### src/rtl/mac_pkg.sv
// Shared types and sign-magnitude field constants for the MAC accumulate stage.
package mac_pkg;

    typedef enum logic {
        ACCUM = 1'b0,
        OUT   = 1'b1
    } state_t;

    localparam int             SIGN_BIT = 15;
    localparam int             MAG_W    = 15;
    localparam logic [MAG_W-1:0] MAG_MAX = 15'h7FFF;

endpackage

### src/rtl/mac_accum_stage_sm_to_tc.sv
// Converts a 16-bit sign-magnitude product (plus multiplier carry-out) into a
// sign-extended two's-complement accumulator operand.
module sm_to_tc
    import mac_pkg::*;
#(
    parameter int ACC_W = 24
) (
    input  logic [MAG_W:0]          sm_i,
    input  logic                    cout_i,
    output logic signed [ACC_W-1:0] val_o,
    output logic                    ovf_o
);

    logic [MAG_W-1:0]        mag;
    logic signed [ACC_W-1:0] mag_ext;

    // A carry-out means the true magnitude did not fit, so pin it to full scale.
    assign mag     = cout_i ? MAG_MAX : sm_i[MAG_W-1:0];
    assign mag_ext = {{(ACC_W-MAG_W){1'b0}}, mag};
    assign val_o   = sm_i[SIGN_BIT] ? -mag_ext : mag_ext;
    assign ovf_o   = cout_i;

endmodule

### src/rtl/mac_accum_stage.sv
// Accumulates sign-magnitude products into a saturating signed accumulator and
// returns one sign-magnitude dot-product per burst over a valid/ready port.
module mac_accum_stage
    import mac_pkg::*;
#(
    parameter int N         = 32,
    parameter int ACC_W     = 24,
    parameter int MAX_BEATS = 16
) (
    input  logic                           clk,
    input  logic                           rst,
    input  logic                           clear,
    input  logic                           in_valid,
    output logic                           in_ready,
    input  logic [N-1:0]                   in_prod,
    input  logic                           in_cout,
    input  logic                           in_last,
    output logic                           out_valid,
    input  logic                           out_ready,
    output logic [N-1:0]                   out_res,
    output logic                           out_zero,
    output logic                           out_neg,
    output logic                           out_ovf,
    output logic [$clog2(MAX_BEATS+1)-1:0] out_beats
);

    localparam int CNT_W = $clog2(MAX_BEATS+1);
    localparam logic signed [ACC_W:0] ACC_MAX = {2'b00, {(ACC_W-1){1'b1}}};

    function automatic logic sat_hit(input logic signed [ACC_W:0] s);
        return (s > ACC_MAX) || (s < -ACC_MAX);
    endfunction

    function automatic logic signed [ACC_W-1:0] sat(input logic signed [ACC_W:0] s);
        logic signed [ACC_W:0] r;
        if (s > ACC_MAX)
            r = ACC_MAX;
        else if (s < -ACC_MAX)
            r = -ACC_MAX;
        else
            r = s;
        return r[ACC_W-1:0];
    endfunction

    // Returns {overflow, sign, magnitude}; a zero magnitude always carries a + sign.
    function automatic logic [MAG_W+1:0] to_sm(input logic signed [ACC_W-1:0] a);
        logic [ACC_W-1:0] abs_v;
        logic [MAG_W-1:0] mag;
        logic             over;
        abs_v = a[ACC_W-1] ? -a : a;
        over  = abs_v > {{(ACC_W-MAG_W){1'b0}}, MAG_MAX};
        mag   = over ? MAG_MAX : abs_v[MAG_W-1:0];
        return {over, a[ACC_W-1] && (mag != '0), mag};
    endfunction

    state_t                  state_q, state_d;
    logic signed [ACC_W-1:0] acc_q, acc_d;
    logic [CNT_W-1:0]        cnt_q, cnt_d;
    logic                    ovf_q, ovf_d;
    logic [MAG_W:0]          res_q, res_d;
    logic                    zero_q, zero_d;
    logic                    rovf_q, rovf_d;
    logic [CNT_W-1:0]        beats_q, beats_d;

    logic signed [ACC_W-1:0] val;
    logic                    val_ovf;
    logic signed [ACC_W:0]   acc_x, val_x, sum;
    logic signed [ACC_W-1:0] acc_nxt;
    logic                    ovf_nxt;
    logic [MAG_W+1:0]        conv;
    logic                    unused_hi;

    sm_to_tc #(.ACC_W(ACC_W)) u_sm_to_tc (
        .sm_i   (in_prod[SIGN_BIT:0]),
        .cout_i (in_cout),
        .val_o  (val),
        .ovf_o  (val_ovf)
    );

    assign unused_hi = ^in_prod[N-1:SIGN_BIT+1];

    assign acc_x   = {acc_q[ACC_W-1], acc_q};
    assign val_x   = {val[ACC_W-1], val};
    assign sum     = acc_x + val_x;
    assign acc_nxt = sat(sum);
    assign ovf_nxt = ovf_q | val_ovf | sat_hit(sum);
    assign conv    = to_sm(acc_nxt);

    always_comb begin
        state_d  = state_q;
        acc_d    = acc_q;
        cnt_d    = cnt_q;
        ovf_d    = ovf_q;
        res_d    = res_q;
        zero_d   = zero_q;
        rovf_d   = rovf_q;
        beats_d  = beats_q;
        in_ready = 1'b0;
        if (clear) begin
            state_d = ACCUM;
            acc_d   = '0;
            cnt_d   = '0;
            ovf_d   = 1'b0;
            res_d   = '0;
            zero_d  = 1'b0;
            rovf_d  = 1'b0;
            beats_d = '0;
        end else begin
            case (state_q)
                ACCUM: begin
                    in_ready = 1'b1;
                    if (in_valid) begin
                        acc_d = acc_nxt;
                        cnt_d = cnt_q + CNT_W'(1);
                        ovf_d = ovf_nxt;
                        if (in_last || (cnt_q == CNT_W'(MAX_BEATS-1))) begin
                            res_d   = conv[MAG_W:0];
                            zero_d  = (conv[MAG_W-1:0] == '0);
                            rovf_d  = ovf_nxt | conv[MAG_W+1];
                            beats_d = cnt_q + CNT_W'(1);
                            state_d = OUT;
                        end
                    end
                end
                OUT: begin
                    if (out_ready) begin
                        state_d = ACCUM;
                        acc_d   = '0;
                        cnt_d   = '0;
                        ovf_d   = 1'b0;
                    end
                end
                default: state_d = ACCUM;
            endcase
        end
    end

    always_ff @(posedge clk) begin
        if (rst) begin
            state_q <= ACCUM;
            acc_q   <= '0;
            cnt_q   <= '0;
            ovf_q   <= 1'b0;
            res_q   <= '0;
            zero_q  <= 1'b0;
            rovf_q  <= 1'b0;
            beats_q <= '0;
        end else begin
            state_q <= state_d;
            acc_q   <= acc_d;
            cnt_q   <= cnt_d;
            ovf_q   <= ovf_d;
            res_q   <= res_d;
            zero_q  <= zero_d;
            rovf_q  <= rovf_d;
            beats_q <= beats_d;
        end
    end

    assign out_valid = (state_q == OUT);
    assign out_res   = {{(N-MAG_W-1){1'b0}}, res_q};
    assign out_zero  = zero_q;
    assign out_neg   = res_q[SIGN_BIT];
    assign out_ovf   = rovf_q;
    assign out_beats = beats_q;

endmodule
### config.mk
export PLATFORM = asap7
export DESIGN_NAME = mac_accum_stage
export DESIGN_NICKNAME = d
export VERILOG_FILES = /design/src/rtl/mac_pkg.sv /design/src/rtl/mac_accum_stage_sm_to_tc.sv /design/src/rtl/mac_accum_stage.sv
export SDC_FILE = /design/constraint.sdc
export NUM_CORES = 1
export LEC_CHECK = 0
export BUFFER_PORTS_ARGS = -buffer_cell BUFx2_ASAP7_75t_R
export CAP_MARGIN = 30
export CORE_ASPECT_RATIO = 0.5
export CORE_MARGIN = 1.2
export CORE_UTILIZATION = 52
export CORNER = WC
export CTS_CLUSTER_DIAMETER = 15
export CTS_CLUSTER_SIZE = 28
export DETAILED_ROUTE_END_ITERATION = 12
export PLACE_DENSITY = 0.82
export SYNTH_ARGS = -nofsm -noshare
export SYNTH_HDL_FRONTEND = slang
export SYNTH_SLANG_ARGS = --single-unit
### constraint.sdc
# times in ps, capacitances in fF
create_clock -name clk -period 1590 [get_ports clk]
set_input_delay 318 -clock clk [delete_from_list [all_inputs] [get_ports clk]]
set_output_delay 318 -clock clk [all_outputs]
set_load 1 [all_outputs]
# Yosys cells after proc, flatten, opt, wreduce, memory -nomap -nowiden
# Cells that the tools add are included.
# classes
addsub,4
order_cmp,3
eq_ne,3
mux,21
bitwise,4
reduce_logical,8
# op_table
op,n
two-way mux 24 bit,6
case mux 24 bit (2 select lines),1
two-way mux 15 bit,2
adder 24 x 24 -> 25 bit,1
"> comparator 25 x 24 -> 1 bit, second input constant",1
"less-than comparator 25 x 24 -> 1 bit, second input constant",1
"> comparator 24 x 15 -> 1 bit, second input constant",1
negator 15 -> 24 bit,1
negator 24 bit,1
logical NOT 15 bit,1
nonzero test 15 bit,1
two-way mux 5 bit,2
case mux 5 bit (2 select lines),1
two-way mux 1 bit,7
"adder 5 x 1 -> 5 bit, second input constant",1
"== test 5 x 4 -> 1 bit, second input constant",1
"!= test 2 bit, second input constant",2
case mux 1 bit (2 select lines),2
OR 1 bit,3
AND reduction 3 bit,1
logical OR 1 bit,2
AND reduction 2 bit,1
OR reduction 2 bit,1
logical AND 1 bit,1
NOT 1 bit,1
# word_totals
register_bits,54
in_bits,39
output_inout_bits,42
wordCells,51

# Depth between registers and ports, before layout
# Gate-level depths: netlist (run 1).
# logic_depth
ltp_word,13
ltp_mapped,29
depth_no_buf,21

# Cells and area by module
# From an unflattened synthesis (run 1), not the netlist that was laid out.
# unflattened
hier_cells,789
area_unflattened_um2,91.446
# by_module_without_submodules
module,n_inst,cells_per_inst,area_per_inst_um2,seq_area_each_um2
mac_accum_stage,1,713,83.587,15.746
sm_to_tc,1,76,7.859,0.000

# Worst setup path before layout (run 1)
# Ideal clock, no wire load.
# synth_path
path_kind,input to register
start,input in_prod[15]
end,"register rovf_q, in the netlist out_ovf"
arrival_ps,1545.9
path_slack_ps,14.3
cell_stages,27
n_path_buf,6
path_cell_list,BUFx2 BUFx2 BUFx2 NAND2x1 AO32x1 BUFx2 FAx1 INVx1 FAx1 INVx1 OA22x2 OA211x2 OR4x1 AOI211x1 AO21x1 XNOR2x2 OR5x1 OR5x1 OAI21x1 AOI221x1 OA211x2 OA211x2 OR3x1 AND4x1 BUFx6f BUFx12f AOI221x1
# synth_between
elab_chain_cells,9
word_cells_on_any_way,12
# synth_lines
item,line_no,text
start: declaration,mac_accum_stage.sv:15,"input logic [N-1:0] in_prod,"
two-way mux 24 bit (*),mac_accum_stage_sm_to_tc.sv:20,assign val_o = sm_i[SIGN_BIT] ? -mag_ext : mag_ext;
adder 24 x 24 -> 25 bit (*),mac_accum_stage.sv:84,assign sum = acc_x + val_x;
less-than comparator 25 x 24 -> 1 bit,"mac_accum_stage.sv:31, mac_accum_stage.sv:38",
two-way mux 24 bit,mac_accum_stage.sv:38,else if (s < -ACC_MAX)
two-way mux 24 bit,mac_accum_stage.sv:36,if (s > ACC_MAX)
negator 24 bit,mac_accum_stage.sv:50,abs_v = a[ACC_W-1] ? -a : a;
two-way mux 24 bit,mac_accum_stage.sv:50,
> comparator 24 x 15 -> 1 bit,mac_accum_stage.sv:51,"over = abs_v > {{(ACC_W-MAG_W){1'b0}}, MAG_MAX};"
OR 1 bit (*),mac_accum_stage.sv:119,rovf_d = ovf_nxt | conv[MAG_W+1];
end signal: assignment,mac_accum_stage.sv:155,rovf_q <= rovf_d;
end: declaration,mac_accum_stage.sv:62,"logic rovf_q, rovf_d;"
# Mark *: on every way between the ends. The rest lies on a longest branch, timed or not.
# A chain may end at the register's enable or synchronous reset.

# Final worst setup path (run 1)
# layout_path
start,input in_cout
end,register res_q[7]
# layout_between
elab_chain_cells,11
word_cells_on_any_way,12
# layout_lines
item,line_no,text
start: declaration,mac_accum_stage.sv:16,"input logic in_cout,"
two-way mux 15 bit (*),mac_accum_stage_sm_to_tc.sv:18,assign mag = cout_i ? MAG_MAX : sm_i[MAG_W-1:0];
negator 15 -> 24 bit,mac_accum_stage_sm_to_tc.sv:20,
two-way mux 24 bit (*),mac_accum_stage_sm_to_tc.sv:20,
adder 24 x 24 -> 25 bit (*),mac_accum_stage.sv:84,
less-than comparator 25 x 24 -> 1 bit,mac_accum_stage.sv:38,
two-way mux 24 bit,mac_accum_stage.sv:38,
two-way mux 24 bit (*),mac_accum_stage.sv:36,
negator 24 bit,mac_accum_stage.sv:50,
two-way mux 24 bit (*),mac_accum_stage.sv:50,
> comparator 24 x 15 -> 1 bit,mac_accum_stage.sv:51,
two-way mux 15 bit (*),mac_accum_stage.sv:52,mag = over ? MAG_MAX : abs_v[MAG_W-1:0];
end signal: assignment,mac_accum_stage.sv:153,res_q <= res_d;
end: declaration,mac_accum_stage.sv:60,"logic [MAG_W:0] res_q, res_d;"
# Marks and branches as above.

==> run summary, run 1 <==
=======================================================================================
Global-route wire length before repair                                         3.507 mm
M4 wirelength from detailed routing                                              307 µm
Share of the cycle needed by the critical path after routing                     93.04%
Routed wl M3                                                                     984 µm
Post-synthesis sequential element count                                              54
Cell count after placement                                                          927
Count of input and output buffers                                                    48
Sequential fraction of the synthesis area                                        15.87%
Setup violators final                                                                 0
Number of cells on the worst hold path                                                1
Final Hold Viols                                                                      0
Clock tree from TritonCTS                                                          done
Number of standard cells in the layout, taps in and fillers out                     935
Routed via count divided by cell count                                            8.612
Die ar.                                                                       266.9 µm²
Worst Path Class, Setup                                                          in2reg
Proportion of synthesized flip-flops having asynchronous set or reset                0%
Drt pass-1 iters                                                                      4
Number of placement rows                                                             35
Cell type with the highest aggregate area in the netlist                       DFFHQNx1
Average cell area after synthesis                                            0.1158 µm²
Worst min-delay path category                                                   reg2reg
Skew final                                                                     7.516 ps
Core area                                                                     184.2 µm²
Clock insertion delay at the later pin of the skew report                         91 ps
Setup Fix Bufs, Post-CTS                                                              0
Outcome                                                                    finished clean
Grt total ovfl                                                                        0
Number of global-route vias before repair                                          7048
H-tree levels                                                                         2
Number of nets still failing antenna checks after routing                             0
Maximum number of pins on one net before global-route repair                         39
Initial core utilization                                                         53.87%
Dominant synthesized flop cell                                                 DFFHQNx1
R2R depth                                                                            21
Vias after detailed routing                                                        8052
Sort of element at the end of the critical path                               flip-flop
Final wirelength                                                               2.243 mm
Final count of pins violating max slew                                                0
Final weighted congestion in routability-driven placement                        0.5988
Fraction of post-synthesis cell area in the top cell type by area                15.87%
Area growth from synthesis to layout                                             2.204%
Die W                                                                          21.94 µm
RSZ-0062 raised after global routing                                                 no
Clk Tree Root Cell                                                                BUFx4
Total number of yosys warnings                                                        1
Clock sink count                                                                     54
Quantity of gates resized following cts                                               0
Required time of the worst setup path                                           1652 ps
Maxcap violations                                                                     0
Number of diodes added for antenna fixing                                             0
IR drop worst, VDD                                                            0.5058 mV
Highest net fanout along the worst path                                              27
Gate count of the mapped netlist                                                    857
GRT Resource Usage Total                                                         9.872%
Final critical path time including I/O delays and setup                         1479 ps
Wire length the detailed router placed on M2                                     910 µm
Arrival @ worst endpoint                                                        1541 ps
Slew @ Worst Pin                                                               223.3 ps
Net count, final                                                                    905
Number of violations reported at the end of detailed-routing iteration 0            133
Layout cell share with drive strength beyond 1                                   37.46%
Hold-fix buffers, CTS                                                                 0
Clock Pin Slew Worst Setup and Hold Paths                                         49 ps
Die H                                                                          12.17 µm
Leading cell types by total area after synthesis                           DFFHQNx1 (16%), XNOR2x2 (7.1%), AO21x1 (6.1%), AND2x2 (5.6%), BUFx2 (5.0%)
Total negative slack for setup checks                                              0 ps
Startpoint type of the worst setup path                                      input port
Average detailed-routed wire length per instance                               2.399 µm
Maximum root-to-sink buffer count                                                     2
DP HPWL                                                                        1.758 mm
Leakage power summed over all cells                                            1.160 µW
Worst max-slew margin expressed relative to the limit                            30.22%
Number of top-level design ports                                                     81
Distinct cells, synth                                                                43
Number of design rule violations left after detail routing                            0
Maximum frequency from static timing analysis                                0.6760 GHz
Total standard cell area after synthesis                                      99.23 µm²
Tightest hold margin                                                           90.96 ps
Number of buffers added by the clock tree synthesis step                              5
Total power density per cell area                                           1145 nW/µm²
=======================================================================================
==> power breakdown <==
part | switching [µW] | internal [µW] | total, µW | leakage, µW
Sequential | 1.67 | 33.1 | 34.9 | 0.140
Combinational | 30.0 | 28.1 | 59.2 | 0.998
Clock | 11.9 | 10.2 | 22.1 | 0.0216
==> critical path, stage by stage <==
cell	delay, ps
BUFx2	40
BUFx6f	52
OR4x1	93
OR5x1	126
OAI21x1	54
AOI211x1	71
OA211x2	96
NOR2x1	22
OA21x2	42
XNOR2x2	64
OR5x1	67
OR5x1	79
OAI21x1	57
AOI221x1	52
OA211x2	84
OA211x2	60
OR3x1	45
AND4x1	26
BUFx3	52
AOI221x1	31
==> worst paths after layout <==
path,from,endpoint,slack [ps]
worst max-delay path,in_cout,res_q[7],111
worst min-delay path,res_q[4],res_q[4],91
worst max register to register,acc_q[0],res_q[7],361
worst min register to register,res_q[4],res_q[4],91
==> cells by family after synthesis <==
| kind of cell | Yosys count | share of synthesized area, % |
|---|---|---|
| xor+xnor | 49 | 7.919 |
| compound gates | 276 | 34.72 |
| other cells | 1 | 0.04408 |
| fa+ha+maj | 7 | 1.073 |
| buf+inv | 151 | 9.888 |
| flops | 54 | 15.87 |
| simple gates | 319 | 30.49 |
==> metal layers <==
layer | part of all wire, % | global-route usage [%]
M7 | 0 | 0
M6 | 0 | 0
M5 | 1.8 | 1.673
M4 | 14 | 2.995
M3 | 44 | 17.88
M2 | 41 | 25.49
==> flip-flops by register name, summed over array words and instances (netlist names) <==
| register | flops |
|---|---|
| acc_q | 24 |
| res_q | 16 |
| cnt_q | 5 |
| out_beats | 5 |
| out_ovf | 1 |
| out_valid | 1 |
| out_zero | 1 |
| ovf_q | 1 |
==> cell usage after synthesis, types with 10 or more instances <==
| master | count |
|---|---|
| NOR2x1 | 37 |
| NAND2x1 | 44 |
| AO32x1 | 20 |
| AOI211x1 | 11 |
| AOI221x1 | 14 |
| OR5x1 | 10 |
| OA21x2 | 44 |
| OR3x1 | 42 |
| AND2x2 | 63 |
| OAI22x1 | 10 |
| INVx1 | 71 |
| BUFx2 | 68 |
| AND4x1 | 14 |
| DFFHQNx1 | 54 |
| OR2x2 | 35 |
| AOI21x1 | 24 |
| AND3x1 | 20 |
| OR4x1 | 29 |
| XNOR2x2 | 44 |
| NOR3x1 | 10 |
| OAI21x1 | 19 |
| AO21x1 | 69 |
| OA211x2 | 27 |
==> layout make-up <==
type | instances | area, µm²
clock buffer | 6 | 0.9477
timing repair buffer | 65 | 4.826
inverter | 71 | 3.106
multi-input combinational | 651 | 73.63
fill | 958 | 82.80
clock inverter | 2 | 0.4228
tie | 16 | 0.6998
sequential | 54 | 15.75
tap | 70 | 2.041
==> layout by cell type (no fill, tap or decap), types with 10 or more instances in the layout <==
cell type,count
INVx1,71
AO21x1,69
AND2x2,63
BUFx2,63
DFFHQNx1,54
NAND2x1,44
OA21x2,44
XNOR2x2,44
OR3x1,42
NOR2x1,37
OR2x2,35
OR4x1,29
OA211x2,27
AOI21x1,24
AND3x1,20
AO32x1,20
OAI21x1,19
TIELOx1,16
AND4x1,14
AOI221x1,14
AOI211x1,11
OR5x1,10
OAI22x1,10
NOR3x1,10
==> through the flow <==
stage	cell area, µm²	worst slack (ps)	utilization (%)	power [µW]
after floorplan	99.89	14.29	-	88.74
after global placement	100.0	41.23	54.31	93.83
after detailed placement	100.0	29.57	54.31	94.69
after CTS	101.4	125.7	55.05	115.7
after global routing	101.4	83.16	55.05	119.7
final	101.4	110.7	55.05	116.1
Note: power is estimated with default switching activity, not from simulation.
==> inputs of run 2 (changes only) <==
- PLACE_DENSITY: 0.82 -> 0.76
==> run 2 against run 1 <==
Effect of this change:
- clock power fell by 18%
- critical path depth did not move
- utilization fell by 0.055 points
- die area did not move
- final cell count rose by 0.21%
- sequential share of layout area barely moved
- global-route usage fell by 0.065 points
==> run summary, run 2 (same netlist as run 1, synthesis figures left out) <==
=======================================================================================
Outcome                                                                    finished clean   unchanged
Die H                                                                          12.17 µm   unchanged
Skew final                                                                     9.663 ps   was 7.516 ps
Launch instance of the worst register-to-register path                         acc_q[0]   unchanged
Average detailed-routed wire length per instance                               2.371 µm   was 2.399 µm
Share of the cycle needed by the critical path after routing                     94.30%   was 93.04%
Layout cell share with drive strength beyond 1                                   37.60%   was 37.46%
Area growth from synthesis to layout                                             2.101%   was 2.204%
Startpoint type of the worst setup path                                      input port   unchanged
Maximum frequency from static timing analysis                                0.6669 GHz   was 0.6760 GHz
Flip-flop count of the largest register, all copies and words added                  24   unchanged
Proportion of power drawn by combinational gates                                  52.7%   was 50.9%
Count of fill cells added during filler insertion                                   967   was 958
Routed via count divided by cell count                                            8.306   was 8.612
Setup Fix Bufs, Post-CTS                                                              0   unchanged
Final critical path time including I/O delays and setup                         1499 ps   was 1479 ps
Final wirelength                                                               2.222 mm   was 2.243 mm
Internal power                                                                 67.08 µW   was 71.38 µW
Die W                                                                          21.94 µm   unchanged
Total negative slack for setup checks                                              0 ps   unchanged
Share of total power consumed by net switching                                   39.24%   was 37.53%
Post-route worst setup slack                                                   90.63 ps   was 110.7 ps
Number of design rule violations left after detail routing                            0   unchanged
Sort of element at the end of the critical path                               flip-flop   unchanged
Sequential cell fraction of total power                                           31.1%   was 30.1%
Arrival @ worst endpoint                                                        1561 ps   was 1541 ps
Quantity of gates resized following cts                                               0   unchanged
Number of top-level design ports                                                     81   unchanged
Number of placement rows                                                             35   unchanged
Maximum root-to-sink buffer count                                                     2   unchanged
Part of the power in the clock network                                            16.2%   was 19.0%
Worst Path Class, Setup                                                          in2reg   unchanged
R2R depth                                                                            21   unchanged
Most common cell after layout, fill and taps aside                                INVx1   unchanged
Post-place setup slack                                                         5.186 ps   was 29.57 ps
Number of buffers added by the clock tree synthesis step                              5   unchanged
GRT Resource Usage Total                                                         9.807%   was 9.872%
Core area                                                                     184.2 µm²   unchanged
Highest net fanout along the worst path                                              27   unchanged
Worst min-delay path category                                                   reg2reg   unchanged
Global-route wire length before repair                                         3.463 mm   was 3.507 mm
Leading registers by flop count                                            acc_q: 24 flops, res_q: 16 flops   unchanged
Clock sink count                                                                     54   unchanged
DP HPWL                                                                        1.764 mm   was 1.758 mm
Number of violations reported at the end of detailed-routing iteration 0            175   was 133
Reported net switching power                                                   44.08 µW   was 43.59 µW
Vias after detailed routing                                                        7783   was 8052
Reg-to-reg setup timing slack                                                    344 ps   was 361 ps
Clock Pin Slew Worst Setup and Hold Paths                                         51 ps   was 49 ps
Initial core utilization                                                         53.87%   unchanged
Count of input and output buffers                                                    48   unchanged
Final count of pins violating max slew                                                0   unchanged
IR drop worst, VDD                                                            0.5045 mV   was 0.5058 mV
Hold-fix buffers, CTS                                                                 0   unchanged
Leakage power summed over all cells                                            1.160 µW   about the same
Maxcap violations                                                                     0   unchanged
Slowest cell on the critical path                                                 OR5x1   unchanged
Biggest cell delay along the critical path                                       123 ps   was 126 ps
Combined area of the multi-input logic cells                                  73.63 µm²   unchanged
H-tree levels                                                                         2   unchanged
Final weighted congestion in routability-driven placement                        0.5978   was 0.5988
Die ar.                                                                       266.9 µm²   unchanged
Worst max-slew margin expressed relative to the limit                            29.48%   was 30.22%
Buffers & Inverters on Critical Path                                                  3   unchanged
Setup violators final                                                                 0   unchanged
Family of cells with the greatest summed delay on the critical path        compound AO/OA/AOI/OAI gates   unchanged
Cells traversed along the worst timing path                                BUFx2, BUFx6f, OR4x1, OR5x1, OAI21x1, AOI211x1, OA211x2, NOR2x1, OA21x2, XNOR2x2, OR5x1, OR5x1, OAI21x1, AOI221x1, OA211x2, OA211x2, OR3x1, AND4x1, BUFx6f, AOI221x1   was BUFx2, BUFx6f, OR4x1, OR5x1, OAI21x1, AOI211x1, OA211x2, NOR2x1, OA21x2, XNOR2x2, OR5x1, OR5x1, OAI21x1, AOI221x1, OA211x2, OA211x2, OR3x1, AND4x1, BUFx3, AOI221x1
Maximum number of pins on one net before global-route repair                         39   unchanged
Clk Tree Root Cell                                                                BUFx4   unchanged
Launch instance of the worst min-delay path                                    res_q[8]   was res_q[4]
Grt total ovfl                                                                        0   unchanged
Number of diodes added for antenna fixing                                             0   unchanged
Number of nets still failing antenna checks after routing                             0   unchanged
Most frequent cells in the layout                                          INVx1 (71), AO21x1 (69), AND2x2 (63), BUFx2 (63), DFFHQNx1 (54)   unchanged
Number of cells on the worst hold path                                                1   unchanged
Clock insertion delay at the later pin of the skew report                         93 ps   was 91 ps
Endpoint of the worst register-to-register path                                res_q[0]   was res_q[7]
Final Hold Viols                                                                      0   unchanged
Number of global-route vias before repair                                          6862   was 7048
RSZ-0062 raised after global routing                                                 no   unchanged
Share of the core filled with cells in the final layout                          55.00%   was 55.05%
Clock tree from TritonCTS                                                          done   unchanged
Hold Path End                                                                  res_q[8]   was res_q[4]
Required time of the worst setup path                                           1652 ps   about the same
Drt pass-1 iters                                                                      4   unchanged
Net count, final                                                                    907   was 905
FF+latch area                                                                 15.75 µm²   unchanged
Total power density per cell area                                           1109 nW/µm²   was 1145 nW/µm²
Slew @ Worst Pin                                                               225.7 ps   was 223.3 ps
Most flops, register                                                              acc_q   unchanged
=======================================================================================
run 2: routing by layer:
metal  wire length [µm]  global-route usage, %  share of wire, %
M7                    0                      0                 0
M6                    3                      0              0.14
M5                   24                  1.136               1.1
M4                  281                  2.750                13
M3                  951                  17.35                43
M2                  961                  26.46                43
run 2: power groups by stage:
stage	clock (µW)	combinational (µW)	sequential, µW
2_1_floorplan	0	53.3	35.5
3_5_place_dp	0	58.7	36.2
4_1_cts	18.4	58.8	34.9
5_1_grt	19.5	61.7	35.1
3_3_place_gp	0	58.1	36.2
6_report	18.2	59.2	34.9
run 2: area by class of cell:
class                      instances  area share (%)
clock buffer                       5          0.5037
clock inverter                     3          0.5181
inverter                          71           3.065
multi-input combinational        651           72.67
sequential                        54           15.54
tap                               70           2.015
tie                               16          0.6907
timing repair buffer              67           4.994
run 2: worst max-delay path by stage:
| stage | startpoint | endpoint | depth (start not counted) |
|---|---|---|---|
| after detailed placement | in_cout | res_q[0] | 20 |
| after CTS | in_cout | res_q[0] | 20 |
| after global routing | in_cout | res_q[0] | 20 |
| after global placement | in_cout | out_ovf | 20 |
| final | in_cout | res_q[0] | 20 |
| after floorplan | in_prod[15] | out_ovf | 27 |
run 2: through the flow:
step / total power, µW / std cells / hold WS (ps) / instance area (µm²)
5_1_grt: 116.4 / 937 / 95.82 / 101.3
6_report: 112.3 / 937 / 90.59 / 101.3
3_5_place_dp: 94.93 / 929 / 90.20 / 100.3
4_1_cts: 112.1 / 937 / 90.61 / 101.3
3_3_place_gp: 94.29 / 929 / 90.04 / 100.3
2_1_floorplan: 88.74 / 872 / 85.42 / 99.89
==> inputs of run 3 (changes only) <==
- PLACE_DENSITY: 0.76 -> 0.85
==> run 3 against run 2 <==
Effect of this change:
- register-to-register slack got worse by 9.9 ps
- largest power group unchanged
- global-route usage about the same
- via count grew 2.4%
- flip-flop and latch count did not move
- first-iteration DRC count rose by 17%
- largest cell class unchanged
==> run summary, run 3 (same netlist as run 1, synthesis figures left out) <==
=======================================================================================
Outcome                                                                    finished clean   unchanged
Leading registers by flop count                                            acc_q: 24 flops, res_q: 16 flops   unchanged
Number of cells on the worst hold path                                                1   unchanged
Sequential cell fraction of total power                                           31.3%   was 31.1%
Total negative slack for setup checks                                              0 ps   unchanged
Number of placement rows                                                             35   unchanged
Endpoint of the worst register-to-register path                                res_q[8]   was res_q[0]
Launch instance of the worst min-delay path                                   res_q[12]   was res_q[8]
Clock insertion delay at the later pin of the skew report                         89 ps   was 93 ps
Leakage power summed over all cells                                            1.159 µW   was 1.160 µW
Hold-fix buffers, CTS                                                                 0   unchanged
Startpoint type of the worst setup path                                      input port   unchanged
Clock tree from TritonCTS                                                          done   unchanged
Reported net switching power                                                   42.81 µW   was 44.08 µW
Maxcap violations                                                                     0   unchanged
Net count, final                                                                    907   unchanged
Clock Pin Slew Worst Setup and Hold Paths                                         47 ps   was 51 ps
Share of the cycle needed by the critical path after routing                     94.72%   was 94.30%
Source of the critical timing path                                              in_cout   unchanged
Number of buffers added by the clock tree synthesis step                              5   unchanged
Arrival @ worst endpoint                                                        1567 ps   was 1561 ps
RSZ-0062 raised after global routing                                                 no   unchanged
Maximum root-to-sink buffer count                                                     2   unchanged
Maximum frequency from static timing analysis                                0.6640 GHz   was 0.6669 GHz
Sort of element at the end of the critical path                               flip-flop   unchanged
Highest net fanout along the worst path                                              27   unchanged
Vias after detailed routing                                                        7972   was 7783
Part of the power in the clock network                                            15.4%   was 16.2%
Skew final                                                                     7.114 ps   was 9.663 ps
Drt pass-1 iters                                                                      4   unchanged
Worst min-delay path category                                                   reg2reg   unchanged
Setup Fix Bufs, Post-CTS                                                              0   unchanged
Worst Path Class, Setup                                                          in2reg   unchanged
GRT Resource Usage Total                                                         9.761%   was 9.807%
Die H                                                                          12.17 µm   unchanged
Die ar.                                                                       266.9 µm²   unchanged
Tightest hold margin                                                           90.57 ps   was 90.59 ps
Clock sink count                                                                     54   unchanged
Proportion of power drawn by combinational gates                                  53.3%   was 52.7%
Number of diodes added for antenna fixing                                             0   unchanged
Final count of pins violating max slew                                                0   unchanged
Grt total ovfl                                                                        0   unchanged
Clk Tree Root Cell                                                                BUFx4   unchanged
Number of global-route vias before repair                                          7056   was 6862
Internal power                                                                 67.37 µW   was 67.08 µW
Worst max-slew margin expressed relative to the limit                            26.21%   was 29.48%
Flip-flop count of the largest register, all copies and words added                  24   unchanged
Number of standard cells in the layout, taps in and fillers out                     937   unchanged
Total power density per cell area                                           1101 nW/µm²   was 1109 nW/µm²
Initial core utilization                                                         53.87%   unchanged
Core area                                                                     184.2 µm²   unchanged
Setup violators final                                                                 0   unchanged
Most frequent cells in the layout                                          INVx1 (71), AO21x1 (69), BUFx2 (64)   was INVx1 (71), AO21x1 (69), AND2x2 (63), BUFx2 (63), DFFHQNx1 (54)
Count of input and output buffers                                                    48   unchanged
H-tree levels                                                                         2   unchanged
Count of fill cells added during filler insertion                                  1024   was 967
Area growth from synthesis to layout                                             1.881%   was 2.101%
Number of violations reported at the end of detailed-routing iteration 0            205   was 175
Reg-to-reg setup timing slack                                                    334 ps   was 344 ps
Layout cell share with drive strength beyond 1                                   37.60%   unchanged
Final wirelength                                                               2.213 mm   was 2.222 mm
Number of top-level design ports                                                     81   unchanged
Quantity of gates resized following cts                                               0   unchanged
Final weighted congestion in routability-driven placement                        0.5943   was 0.5978
Global-route wire length before repair                                         3.474 mm   was 3.463 mm
Number of nets still failing antenna checks after routing                             0   unchanged
Number of design rule violations left after detail routing                            0   unchanged
IR drop worst, VDD                                                            0.4265 mV   was 0.5045 mV
Routed via count divided by cell count                                            8.508   was 8.306
Most flops, register                                                              acc_q   unchanged
Die W                                                                          21.94 µm   unchanged
Most common cell after layout, fill and taps aside                                INVx1   unchanged
Hold Path End                                                                 res_q[12]   was res_q[8]
Final Hold Viols                                                                      0   unchanged
Final critical path time including I/O delays and setup                         1506 ps   was 1499 ps
Average detailed-routed wire length per instance                               2.362 µm   was 2.371 µm
Maximum number of pins on one net before global-route repair                         41   was 39
Slew @ Worst Pin                                                               236.1 ps   was 225.7 ps
Share of total power consumed by net switching                                   38.45%   was 39.24%
Required time of the worst setup path                                           1651 ps   was 1652 ps
DP HPWL                                                                        1.749 mm   was 1.764 mm
R2R depth                                                                            21   unchanged
Launch instance of the worst register-to-register path                         acc_q[0]   unchanged
Cell count after placement                                                          929   unchanged
=======================================================================================
## run 3: cell types whose count changed in the layout (fill, tap and decap cells not counted)
| cell | previous run | this run |
|---|---|---|
| BUFx2 | 63 | 64 |
| BUFx3 | 2 | 0 |
| BUFx4f | 0 | 1 |
| BUFx5 | 0 | 2 |
| BUFx6f | 2 | 1 |
| CKINVDCx8 | 1 | 0 |
## run 3: power groups by stage
stage	clock network [µW]	registers, µW	logic [µW]
3_3_place_gp	0	36.2	57.6
6_report	17.1	34.9	59.3
4_1_cts	17.3	34.9	58.7
5_1_grt	18.2	35.0	61.6
2_1_floorplan	0	35.5	53.3
3_5_place_dp	0	36.2	58.5
## run 3: worst max-delay path by stage
stage,to,cells after the start
after floorplan,out_ovf,27
after global placement,out_ovf,21
after detailed placement,res_q[4],21
after CTS,res_q[5],21
after global routing,out_ovf,21
final,res_q[6],21
## run 3: critical path, stage by stage
cell	delay (ps)
BUFx2	39
BUFx5	66
OR4x1	66
BUFx2	64
OR3x1	90
OA21x2	61
AOI211x1	63
AND3x1	66
AND4x1	64
AO211x2	48
XNOR2x2	61
AO211x2	40
OR5x1	82
OAI21x1	58
AOI221x1	52
OA211x2	84
OA211x2	60
OR3x1	45
AND4x1	55
BUFx6f	52
AOI221x1	24
## run 3: metrics by stage
stage / cell area, µm² / utilization (%) / setup WS [ps] / total power (µW)
after global placement: 100.3 / 54.43 / 20.93 / 93.82
after global routing: 101.1 / 54.88 / 51.73 / 114.8
after detailed placement: 100.3 / 54.43 / 7.039 / 94.75
after floorplan: 99.89 / - / 14.29 / 88.74
after CTS: 101.1 / 54.88 / 97.03 / 110.8
final: 101.1 / 54.88 / 84.00 / 111.3
## run 3: layout make-up
class	instances	area, µm²	area share, %
tap	70	2.041	2.019
timing repair buffer	67	5.045	4.990
clock buffer	6	0.6269	0.6201
inverter	71	3.106	3.072
sequential	54	15.75	15.58
clock inverter	2	0.2041	0.2019
tie	16	0.6998	0.6922
multi-input combinational	651	73.63	72.83
## run 3: layer usage
| metal | global-route usage (%) | wire [µm] |
|---|---|---|
| M7 | 0 | 0 |
| M6 | 0 | 0 |
| M5 | 1.228 | 29 |
| M4 | 3.513 | 312 |
| M3 | 18.50 | 995 |
| M2 | 24.11 | 875 |
